<file path="src/rtl/regfile_wb_scheduler.sv">
// Register file write-port scheduler: tracks pending destination registers,
// stalls issue on hazards, and arbitrates ALU/memory writebacks round-robin.
module regfile_wb_scheduler #(
    parameter int REG_WIDTH = 5,
    parameter int WIDTH     = 32,
    localparam int REG_COUNT = 1 << REG_WIDTH
) (
    input  logic                 clk,
    input  logic                 rst,
    input  logic                 flush,
    input  logic                 issue_valid,
    input  logic [REG_WIDTH-1:0] issue_rd,
    input  logic [REG_WIDTH-1:0] issue_rs1,
    input  logic [REG_WIDTH-1:0] issue_rs2,
    output logic                 issue_ready,
    input  logic                 alu_valid,
    input  logic [REG_WIDTH-1:0] alu_rd,
    input  logic [WIDTH-1:0]     alu_data,
    output logic                 alu_ready,
    input  logic                 mem_valid,
    input  logic [REG_WIDTH-1:0] mem_rd,
    input  logic [WIDTH-1:0]     mem_data,
    output logic                 mem_ready,
    output logic                 rf_write_enable,
    output logic [REG_WIDTH-1:0] rf_rd_offset,
    output logic [WIDTH-1:0]     rf_rd_data,
    output logic [REG_COUNT-1:0] busy_mask,
    output logic                 wb_error
);

    logic                 last_grant_mem;
    logic                 hazard;
    logic                 grant_alu;
    logic                 grant_mem;
    logic                 grant_any;
    logic [REG_WIDTH-1:0] wb_rd;
    logic [WIDTH-1:0]     wb_data;
    logic [REG_COUNT-1:0] busy_next;

    // Hazard check sees only the registered mask; the write port lands one
    // cycle after the grant, so dependants must wait for that cycle.
    assign hazard      = busy_mask[issue_rs1] | busy_mask[issue_rs2] | busy_mask[issue_rd];
    assign issue_ready = issue_valid & ~hazard & ~flush;

    assign grant_alu = ~flush & alu_valid & (~mem_valid | last_grant_mem);
    assign grant_mem = ~flush & mem_valid & (~alu_valid | ~last_grant_mem);
    assign grant_any = grant_alu | grant_mem;
    assign alu_ready = grant_alu;
    assign mem_ready = grant_mem;

    assign wb_rd   = grant_mem ? mem_rd   : alu_rd;
    assign wb_data = grant_mem ? mem_data : alu_data;

    always_comb begin
        busy_next = busy_mask;
        if (flush) begin
            busy_next = '0;
        end else begin
            if (grant_any)
                busy_next[wb_rd] = 1'b0;
            if (issue_ready && (issue_rd != '0))
                busy_next[issue_rd] = 1'b1;
        end
        busy_next[0] = 1'b0;
    end

    always_ff @(posedge clk or negedge rst) begin
        if (!rst) begin
            busy_mask       <= '0;
            rf_write_enable <= 1'b0;
            rf_rd_offset    <= '0;
            rf_rd_data      <= '0;
            wb_error        <= 1'b0;
            last_grant_mem  <= 1'b1;
        end else begin
            busy_mask       <= busy_next;
            rf_write_enable <= grant_any && (wb_rd != '0);
            if (grant_any) begin
                rf_rd_offset   <= wb_rd;
                rf_rd_data     <= wb_data;
                last_grant_mem <= grant_mem;
            end
            // Writeback to a register nobody was waiting on: flag it, still write.
            if (grant_any && (wb_rd != '0) && !busy_mask[wb_rd])
                wb_error <= 1'b1;
        end
    end

endmodule

</file>
<file path="config.mk">
export PLATFORM = ihp-sg13g2
export DESIGN_NAME = regfile_wb_scheduler
export DESIGN_NICKNAME = d
export VERILOG_FILES = /design/src/rtl/regfile_wb_scheduler.sv
export SDC_FILE = /design/constraint.sdc
export NUM_CORES = 1
export LEC_CHECK = 0
export BUFFER_PORTS_ARGS = -buffer_cell sg13g2_buf_4
export CORE_ASPECT_RATIO = 1.2
export CORE_MARGIN = 20
export CORE_UTILIZATION = 58
export DETAILED_ROUTE_END_ITERATION = 10
export GPL_ROUTABILITY_DRIVEN = 0
export PLACE_DENSITY = 0.88
export SYNTH_ARGS = -nofsm -noshare
export SYNTH_HDL_FRONTEND = slang
export SYNTH_SLANG_ARGS = --single-unit
</file>
<file path="constraint.sdc">
create_clock -name clk -period 2.8 [get_ports clk]
set_input_delay 0.56 -clock clk [delete_from_list [all_inputs] [get_ports clk]]
set_output_delay 0.56 -clock clk [all_outputs]
set_load 0.01 [all_outputs]
</file>
==> flow_metrics.env, run 1 <==
export IMPL_min_path_type="reg -> reg"
export IMPL_hold_violations=0
export IMPL_insertedDiodeCount=0
export IMPL_via_per_inst=7.05
export IMPL_leakagePower_nw=320
export IMPL_setup_tns_ps=0
export IMPL_die_area_um2=27400
export IMPL_cp_arrival_ps=1820
export IMPL_chipHeight_um=177
export IMPL_clk_latency_ps=330
export IMPL_synth_compound_area_frac=0.102
export IMPL_grt_antenna_before_repair=0
export IMPL_yosys_area_share_simple=0.159
export IMPL_cp_start_kind="input port"
export IMPL_status="finished, violations left"
export IMPL_instances_no_fill=675
export IMPL_grt_pass1_wl_um=36200
export IMPL_fmax_mhz=419
export IMPL_finalCriticalPeriod_ps=2380
export IMPL_grt_max_degree=17
export IMPL_cts_tree="done"
export IMPL_end_kind="output port"
export IMPL_drt_initial_drc_count=421
export IMPL_core_area_um2=15100
export IMPL_synthCells=479
export IMPL_drive_gt1_frac=0.293
export IMPL_critPathRequiredTime_ps=2240
export IMPL_ctsResizeCount=0
export IMPL_drc=0
export IMPL_taps=0
export IMPL_via_count=4759
export IMPL_yosysUniqueCellTypes=39
export IMPL_slew_viol_final=0
export IMPL_setup_worst_path_start="issue_rd[1]"
export IMPL_p_per_area_nw_per_um2=237
export IMPL_rows=35
export IMPL_ir_worst_vdd_uv=5010
export IMPL_first_global_vias=4676
export IMPL_setup_viol=0
export IMPL_holdWs_ps=289
export IMPL_synth_mux_area_frac=0.276
export IMPL_drv_cap=0
export IMPL_die_x_um=154
export IMPL_ys_seq_area_frac=0.382
export IMPL_synth_area_leaders="dfrbpq_1 38%, mux2_1 18%, mux4_1 9.6%"
export IMPL_drv_fanout=1
export IMPL_synth_area_per_cell_um2=19.0
export IMPL_holdBufCountCts=0
export IMPL_cts_max_path_buffers=2
export IMPL_syn2layout_area_growth_pct=27.7
export IMPL_top_level_ports=169
export IMPL_antenna_left=0
export IMPL_drtPass1Iterations=5
export IMPL_r2r_start="busy_mask[21]$_DFF_PN0_"
export IMPL_routedWlPerCell_um=35.8
export IMPL_period_share=0.852
export IMPL_start_util=0.605
export IMPL_synth_top_cell_area_share=0.382
export IMPL_synth_comb_area_leader="multiplexers"
export IMPL_yosysTopAreaCell="dfrbpq_1"
export IMPL_cts_made_buffers=17
export IMPL_violations="max-fanout violations"
export IMPL_grt_remaining_overflow=0
export IMPL_portBuffers=167
export IMPL_power_mw=2.76
export IMPL_finalWirelength_um=24200
export IMPL_ctsRootBufferMaster="buf_4"
export IMPL_rsz0062_at_grt="false"
export IMPL_min_from="rf_rd_offset[2]$_DFFE_PN0P_"
export IMPL_synth_xor_area_share=0
export IMPL_clk_transition_reported_paths_ps=30
export IMPL_tightest_slew_ps=382
export IMPL_nNetsFinal=763
export IMPL_crit_fanout=8
export IMPL_cts_max_level=4
export IMPL_placed_cells=649
export IMPL_syn_area_um2=9110
export IMPL_dp_hpwl_um=19500
export IMPL_path_class="in -> out"
export IMPL_cts_sinks=71
export IMPL_ys_ff_latch=71
export IMPL_grt_use_total=0.121
export IMPL_synth_nets=574
export IMPL_slew_limit_headroom=0.848
export IMPL_cts_setup_buffers=0
export IMPL_ys_warn_count=1
export IMPL_clock_skew_ps=5.44
## synth_stat cells
cell	count
nor4_1	4
nor3_2	3
buf_2	4
nor2_2	1
buf_1	20
mux4_1	23
or4_1	1
and3_1	7
nand4_1	1
or2_1	4
mux2_2	2
a221oi_1	6
inv_1	9
nand2_1	35
or3_1	2
and4_1	4
dfrbpq_1	71
and4_2	1
buf_4	9
buf_8	4
nor2b_2	2
and2_1	5
and3_2	1
nand3b_1	8
a22oi_1	4
a21o_1	20
nor4_2	1
buf_16	6
nor2b_1	27
tielo	1
a21oi_1	20
a21oi_2	1
nor2_1	12
nor3_1	6
mux2_1	88
o21ai_1	38
inv_4	1
nand2b_1	14
nand3_1	13
## where the power goes
group / internal (mW) / total, mW / switching, mW
sequential: 1.47 / 1.51 / 0.0379
combinational: 0.306 / 0.518 / 0.212
clock: 0.440 / 0.730 / 0.290
## area by class of cell
| cell class | instances | area [um^2] |
|---|---|---|
| clock inverters | 9 | 49.0 |
| fillers | 605 | 3420 |
| multi-input cells | 354 | 4880 |
| tie cells | 1 | 7.26 |
| repair buffers | 213 | 2760 |
| flip-flops and latches | 71 | 3480 |
| clock buffers | 17 | 392 |
| inverters | 10 | 59.9 |
## per-stage QoR
stage / instance area [um^2] / utilization / setup slack (ps)
after floorplan: 9110 / - / 810
after global placement: 11200 / 0.743 / 492
after detailed placement: 11200 / 0.743 / 449
after CTS: 11600 / 0.773 / 447
after global routing: 11600 / 0.773 / 345
final: 11600 / 0.773 / 415
## worst paths after layout
check / slack (ps) / depth (start not counted) / endpoint
max in group asynchronous: 1650 / 4 / rf_rd_data[3]$_DFFE_PN0P_
hold reg to reg: 290 / 2 / rf_rd_offset[2]$_DFFE_PN0P_
setup reg to reg: 1000 / 7 / busy_mask[24]$_DFF_PN0_
min in group asynchronous: 440 / 1 / rf_rd_offset[0]$_DFFE_PN0P_
setup / recovery: 420 / 8 / issue_ready
hold / removal: 290 / 2 / rf_rd_offset[2]$_DFFE_PN0P_
## layer usage
metal   vias up  track usage  wire [um]
Metal1     2206            -          -
Metal2     2250        0.320      12200
Metal3      284        0.169      10000
Metal4       19       0.0142       1870
Metal5        -            0        140
## state kept, by name, indices dropped and copies added (netlist names)
register         flops
rf_rd_data          32
busy_mask           31
rf_rd_offset         5
last_grant_mem       1
rf_write_enable      1
wb_error             1
## kinds of logic after synthesis
group / after synthesis
other: 1
flip-flops: 71
AND/OR/NAND/NOR: 152
AO/OA/AOI/OAI: 89
multiplexers: 113
buffers and inverters: 53
## layout by cell type (no fill, tap or decap), types with 18 or more instances in the layout
cell type	Yosys	layout
o21ai_1	38	38
nor2b_1	27	27
dfrbpq_1	71	71
buf_1	20	45
mux4_1	23	23
a21o_1	20	20
nand2_1	35	35
buf_4	9	168
mux2_1	88	88
a21oi_1	20	20
inv_1	9	18
## worst max-delay path: stages
cell     delay [ps]
buf_4           100
buf_1           200
mux4_1          290
a22oi_1          90
nor2_1           60
nor4_2          140
and4_1          260
buf_4           130
Note: power is estimated with default switching activity, not from simulation.
==> run 2: changes to the inputs <==
--- a/config.mk
+++ b/config.mk
@@ -8,10 +8,10 @@
 export BUFFER_PORTS_ARGS = -buffer_cell sg13g2_buf_4
 export CORE_ASPECT_RATIO = 1.2
 export CORE_MARGIN = 20
-export CORE_UTILIZATION = 58
+export CORE_UTILIZATION = 54
 export DETAILED_ROUTE_END_ITERATION = 10
 export GPL_ROUTABILITY_DRIVEN = 0
-export PLACE_DENSITY = 0.88
+export PLACE_DENSITY = 0.83
 export SYNTH_ARGS = -nofsm -noshare
 export SYNTH_HDL_FRONTEND = slang
 export SYNTH_SLANG_ARGS = --single-unit
==> constraint.sdc (replaced) <==
create_clock -name clk -period 2.3 [get_ports clk]
set_input_delay 0.46 -clock clk [delete_from_list [all_inputs] [get_ports clk]]
set_output_delay 0.46 -clock clk [all_outputs]
set_load 0.01 [all_outputs]
==> flow_metrics.env, run 2 (same netlist as run 1, synthesis figures left out) <==
export IMPL_core_area_um2=16100
export IMPL_insertedDiodeCount=0
export IMPL_clock_skew_ps=4.23
export IMPL_final_cell_mix="168 x buf_4, 88 x mux2_1, 71 x dfrbpq_1"
export IMPL_wl_metal2_um=12000
export IMPL_cts_max_path_buffers=2
export IMPL_rsz0062_at_grt="false"
export IMPL_filler_cell_count=671
export IMPL_crit_buf_inv=3
export IMPL_largest_reg_flops=32
export IMPL_cts_sinks=71
export IMPL_path_delay_family="simple AND/OR/NAND/NOR gates"
export IMPL_ir_worst_vdd_uv=6920
export IMPL_holdBufCountCts=0
export IMPL_path_class="in -> out"
export IMPL_taps=0
export IMPL_critPathRequiredTime_ps=1840
export IMPL_grt_max_degree=17
export IMPL_ctsResizeCount=0
export IMPL_violations="max-fanout violations"
export IMPL_wl_metal3_um=10800
export IMPL_tightest_slew_ps=440
export IMPL_drt_initial_drc_count=356
export IMPL_final_common_cell="buf_4"
export IMPL_syn2layout_area_growth_pct=28.1
export IMPL_die_area_um2=28900
export IMPL_chipHeight_um=182
export IMPL_grt_use_total=0.117
export IMPL_path_cells="buf_4 > buf_1 > mux4_1 > mux2_1 > a22oi_1 > and4_1 > and4_1 > buf_4"
export IMPL_crit_fanout=7
export IMPL_place_area_um2=11200
export IMPL_start_util=0.567
export IMPL_routedWlPerCell_um=36.7
export IMPL_regArea_um2=3480
export IMPL_period_share=0.913
export IMPL_grt_pass1_wl_um=37500
export IMPL_rrSetupSlack_ps=540
export IMPL_crit_path_top_delay_cell="and4_1"
export IMPL_drive_gt1_frac=0.294
export IMPL_ctsRootBufferMaster="buf_4"
export IMPL_wl_metal4_um=2090
export IMPL_leakagePower_nw=380
export IMPL_min_path_type="reg -> reg"
export IMPL_finalWirelength_um=25000
export IMPL_portBuffers=167
export IMPL_top_regs="rf_rd_data x32, busy_mask x31, rf_rd_offset x5"
export IMPL_antenna_left=0
export IMPL_cp_start_kind="input port"
export IMPL_dp_hpwl_um=20200
export IMPL_first_global_vias=4736
export IMPL_grt_antenna_before_repair=0
export IMPL_slew_viol_final=0
export IMPL_drv_fanout=1
export IMPL_cts_tree="done"
export IMPL_top_level_ports=169
export IMPL_end_kind="output port"
export IMPL_cp_arrival_ps=1640
export IMPL_placed_cells=654
export IMPL_clk_transition_reported_paths_ps=30
export IMPL_setup_viol=0
export IMPL_power_mw=3.36
export IMPL_hold_violations=0
export IMPL_instances_no_fill=680
export IMPL_via_per_inst=7.11
export IMPL_post_route_util=0.726
export IMPL_fin_area_um2=11700
export IMPL_via_count=4835
export IMPL_fmax_mhz=476
export IMPL_drtPass1Iterations=4
export IMPL_rows=36
export IMPL_top_register="rf_rd_data"
export IMPL_nNetsFinal=768
export IMPL_cts_made_buffers=17
export IMPL_cts_max_level=4
export IMPL_slowest_delay_ps=230
export IMPL_status="finished, violations left"
export IMPL_multiInputGateArea_um2=4880
export IMPL_p_per_area_nw_per_um2=288
export IMPL_drc=0
export IMPL_setup_tns_ps=0
export IMPL_grt_remaining_overflow=0
export IMPL_drv_cap=0
export IMPL_slew_limit_headroom=0.825
export IMPL_cts_setup_buffers=0
export IMPL_die_x_um=159
export IMPL_finalCriticalPeriod_ps=2100
export IMPL_clk_latency_ps=340
[run 2: worst register-to-register path: cells and delay by family (launching register included)]
family          cells  stage delay, ps
compound gates      2             240
buf+inv             1             190
flops               1             270
mux                 2             380
simple gates        3             550
[run 2: path summary, 6_finish.rpt]
path / start / end / cells after the start
worst max register to register: busy_mask[20]$_DFF_PN0_ / busy_mask[5]$_DFF_PN0_ / 8
worst min register to register: wb_error$_DFFE_PN0P_ / wb_error$_DFFE_PN0P_ / 1
worst max-delay path: issue_rd[1] / issue_ready / 8
worst min-delay path: wb_error$_DFFE_PN0P_ / wb_error$_DFFE_PN0P_ / 1
min in group asynchronous: rst / busy_mask[13]$_DFF_PN0_ / 1
max in group asynchronous: rst / rf_rd_data[22]$_DFFE_PN0P_ / 4
[run 2: metal layers]
metal / global-route usage / share of wire / vias to the layer above
Metal5: 0 / 0.0014 / -
Metal4: 0.0109 / 0.084 / 7
Metal3: 0.175 / 0.43 / 299
Metal2: 0.298 / 0.48 / 2310
Metal1: - / - / 2219
[run 2: metrics by stage]
step | setup WS, ps | hold slack [ps]
after CTS | 229 | 288
final | 199 | 284
after global routing | 118 | 293
after floorplan | 510 | 287
after detailed placement | 205 | 280
after global placement | 277 | 275
[run 2: power breakdown]
group / internal [mW] / total, mW / switching (mW)
Combinational: 0.374 / 0.632 / 0.258
Clock: 0.536 / 0.886 / 0.350
Sequential: 1.79 / 1.84 / 0.0491
[run 2: area by class of cell]
cell class / count / area share
Sequential cell: 71 / 0.298
Timing Repair Buffer: 218 / 0.240
Clock buffer: 17 / 0.0336
Tie cell: 1 / 0.000622
Multi-Input combinational cell: 354 / 0.419
Inverter: 10 / 0.00513
Clock inverter: 9 / 0.00420
==> run 3: changes to the inputs <==
--- a/config.mk
+++ b/config.mk
@@ -6,12 +6,15 @@
 export NUM_CORES = 1
 export LEC_CHECK = 0
 export BUFFER_PORTS_ARGS = -buffer_cell sg13g2_buf_4
+export CELL_PAD_IN_SITES_DETAIL_PLACEMENT = 1
+export CELL_PAD_IN_SITES_GLOBAL_PLACEMENT = 1
 export CORE_ASPECT_RATIO = 1.2
 export CORE_MARGIN = 20
-export CORE_UTILIZATION = 54
+export CORE_UTILIZATION = 43
 export DETAILED_ROUTE_END_ITERATION = 10
 export GPL_ROUTABILITY_DRIVEN = 0
-export PLACE_DENSITY = 0.83
+export PLACE_DENSITY_LB_ADDON = 0.1
+export REMOVE_ABC_BUFFERS = 1
 export SYNTH_ARGS = -nofsm -noshare
 export SYNTH_HDL_FRONTEND = slang
 export SYNTH_SLANG_ARGS = --single-unit
==> flow_metrics.env, run 3 (same netlist as run 1, synthesis figures left out) <==
export IMPL_clk_latency_ps=300
export IMPL_rows=41
export IMPL_dp_hpwl_um=20300
export IMPL_largest_reg_flops=32
export IMPL_crit_buf_inv=3
export IMPL_die_x_um=173
export IMPL_cts_sinks=71
export IMPL_cts_max_path_buffers=2
export IMPL_status="finished, violations left"
export IMPL_syn2layout_area_growth_pct=32.0
export IMPL_clock_skew_ps=7.33
export IMPL_cts_tree="done"
export IMPL_nNetsFinal=767
export IMPL_slew_limit_headroom=0.821
export IMPL_dp_slack_ps=221
export IMPL_cellInternalPower_mw=3.22
export IMPL_chipHeight_um=199
export IMPL_path_cells="buf_4 > buf_1 > mux4_1 > a22oi_1 > nand3_1 > nor4_2 > and4_1 > buf_4"
export IMPL_pwr_share_seq=0.466
export IMPL_power_mw=3.96
export IMPL_slew_viol_final=0
export IMPL_top_regs="rf_rd_data x32, busy_mask x31, rf_rd_offset x5"
export IMPL_cpMostUsedCell="buf_4"
export IMPL_grt_remaining_overflow=0
export IMPL_ir_worst_vdd_uv=5080
export IMPL_slowest_delay_ps=260
export IMPL_grt_antenna_before_repair=0
export IMPL_cts_made_buffers=17
export IMPL_ctsResizeCount=0
export IMPL_fin_ws_ps=218
export IMPL_ctsRootBufferMaster="buf_8"
export IMPL_finalWirelength_um=24700
export IMPL_path_delay_family="simple AND/OR/NAND/NOR gates"
export IMPL_violations="max-fanout violations"
export IMPL_min_delay_worst_endpoint="rf_rd_offset[1]$_DFFE_PN0P_"
export IMPL_via_per_inst=6.54
export IMPL_start_util=0.444
export IMPL_filler_cell_count=1276
export IMPL_grt_max_degree=17
export IMPL_cts_setup_buffers=0
export IMPL_finalCriticalPeriod_ps=2080
export IMPL_rrSetupSlack_ps=590
export IMPL_tightest_slew_ps=448
export IMPL_leakagePower_nw=573
export IMPL_end_kind="output port"
export IMPL_routedWlPerCell_um=36.4
export IMPL_top_level_ports=169
export IMPL_min_from="rf_rd_offset[1]$_DFFE_PN0P_"
export IMPL_min_path_type="reg -> reg"
export IMPL_antenna_left=0
export IMPL_drtPass1Iterations=4
export IMPL_crit_path_top_delay_cell="and4_1"
export IMPL_fmax_mhz=480
export IMPL_first_global_vias=4764
export IMPL_drv_cap=0
export IMPL_p_sw_frac=0.186
export IMPL_whs_path_depth=2
export IMPL_hold_violations=0
export IMPL_core_area_um2=20500
export IMPL_drt_initial_drc_count=312
export IMPL_rsz0062_at_grt="false"
export IMPL_final_common_cell="buf_4"
export IMPL_drv_fanout=1
export IMPL_cp_arrival_ps=1620
export IMPL_path_class="in -> out"
export IMPL_drive_gt1_frac=0.295
export IMPL_p_comb_frac=0.156
export IMPL_r2r_worst_path_cells=8
export IMPL_grt_pass1_wl_um=37100
export IMPL_period_share=0.905
export IMPL_insertedDiodeCount=0
export IMPL_p_sw_mw=0.734
export IMPL_portBuffers=167
export IMPL_clk_transition_reported_paths_ps=30
export IMPL_grt_use_total=0.0980
export IMPL_r2r_end="busy_mask[28]$_DFF_PN0_"
export IMPL_r2r_start="busy_mask[2]$_DFF_PN0_"
export IMPL_via_count=4441
export IMPL_final_cell_mix="167 x buf_4, 88 x mux2_1, 71 x dfrbpq_1"
export IMPL_setup_viol=0
export IMPL_taps=0
export IMPL_holdWs_ps=301
export IMPL_drc=0
export IMPL_cts_max_level=4
export IMPL_p_per_area_nw_per_um2=329
export IMPL_die_area_um2=34500
export IMPL_holdBufCountCts=0
export IMPL_crit_fanout=8
export IMPL_critPathRequiredTime_ps=1840
export IMPL_top_register="rf_rd_data"
export IMPL_clkPwrFrac=0.378
export IMPL_cp_start_kind="input port"
==> run 3: cell types whose count changed in the layout (fill, tap and decap cells not counted), sizes merged <==
cell and delta:
buf -1
==> run 3: worst max path at each step <==
stage,start,end,slack (ps),cells past startpoint
floorplan,alu_valid,busy_mask[17]$_DFF_PN0_,-140,6
global placement,issue_rd[1],issue_ready,250,8
detailed placement,issue_rd[1],issue_ready,220,7
CTS,issue_rd[1],issue_ready,220,7
global route,issue_rs2[1],issue_ready,140,8
finish,issue_rd[1],issue_ready,220,8
==> run 3: final cells by class <==
cell class / count / area (um^2) / share of cell area
Multi-Input combinational cell: 354 / 4880 / 0.406
Sequential cell: 71 / 3480 / 0.289
Timing Repair Buffer: 217 / 2790 / 0.232
Clock buffer: 17 / 749 / 0.0623
Inverter: 10 / 59.9 / 0.00498
Clock inverter: 9 / 49.0 / 0.00408
Tie cell: 1 / 7.26 / 0.000604
==> run 3: through the flow <==
step | cells | TNS, ps | utilization | instance area, um^2
2_1_floorplan | 436 | -1460 | - | 8430
3_3_place_gp | 653 | 0 | 0.547 | 11200
3_5_place_dp | 653 | 0 | 0.547 | 11200
4_1_cts | 679 | 0 | 0.585 | 12000
5_1_grt | 679 | 0 | 0.585 | 12000
6_report | 679 | 0 | 0.585 | 12000
==> run 3: power by group through the flow <==
| stage | Combinational, mW | Clock [mW] | Sequential [mW] |
|---|---|---|---|
| 2_1_floorplan | 0.258 | 0 | 1.86 |
| 3_3_place_gp | 0.612 | 0 | 1.86 |
| 3_5_place_dp | 0.624 | 0 | 1.86 |
| 4_1_cts | 0.625 | 1.51 | 1.85 |
| 5_1_grt | 0.662 | 1.56 | 1.86 |
| 6_report | 0.618 | 1.49 | 1.84 |
==> run 3: tightest hold or removal path: cells and delay by family (launching register included) <==
| kind | cells | cell delay [ps] |
|---|---|---|
| flops | 1 | 190 |
| compound gates | 1 | 40 |
| simple gates | 1 | 40 |
==> run 3: metal layers <==
metal / global-route usage / wire length, um
Metal2: 0.260 / 12800
Metal3: 0.147 / 10900
Metal4: 0 / 1020
Metal5: 0 / 0
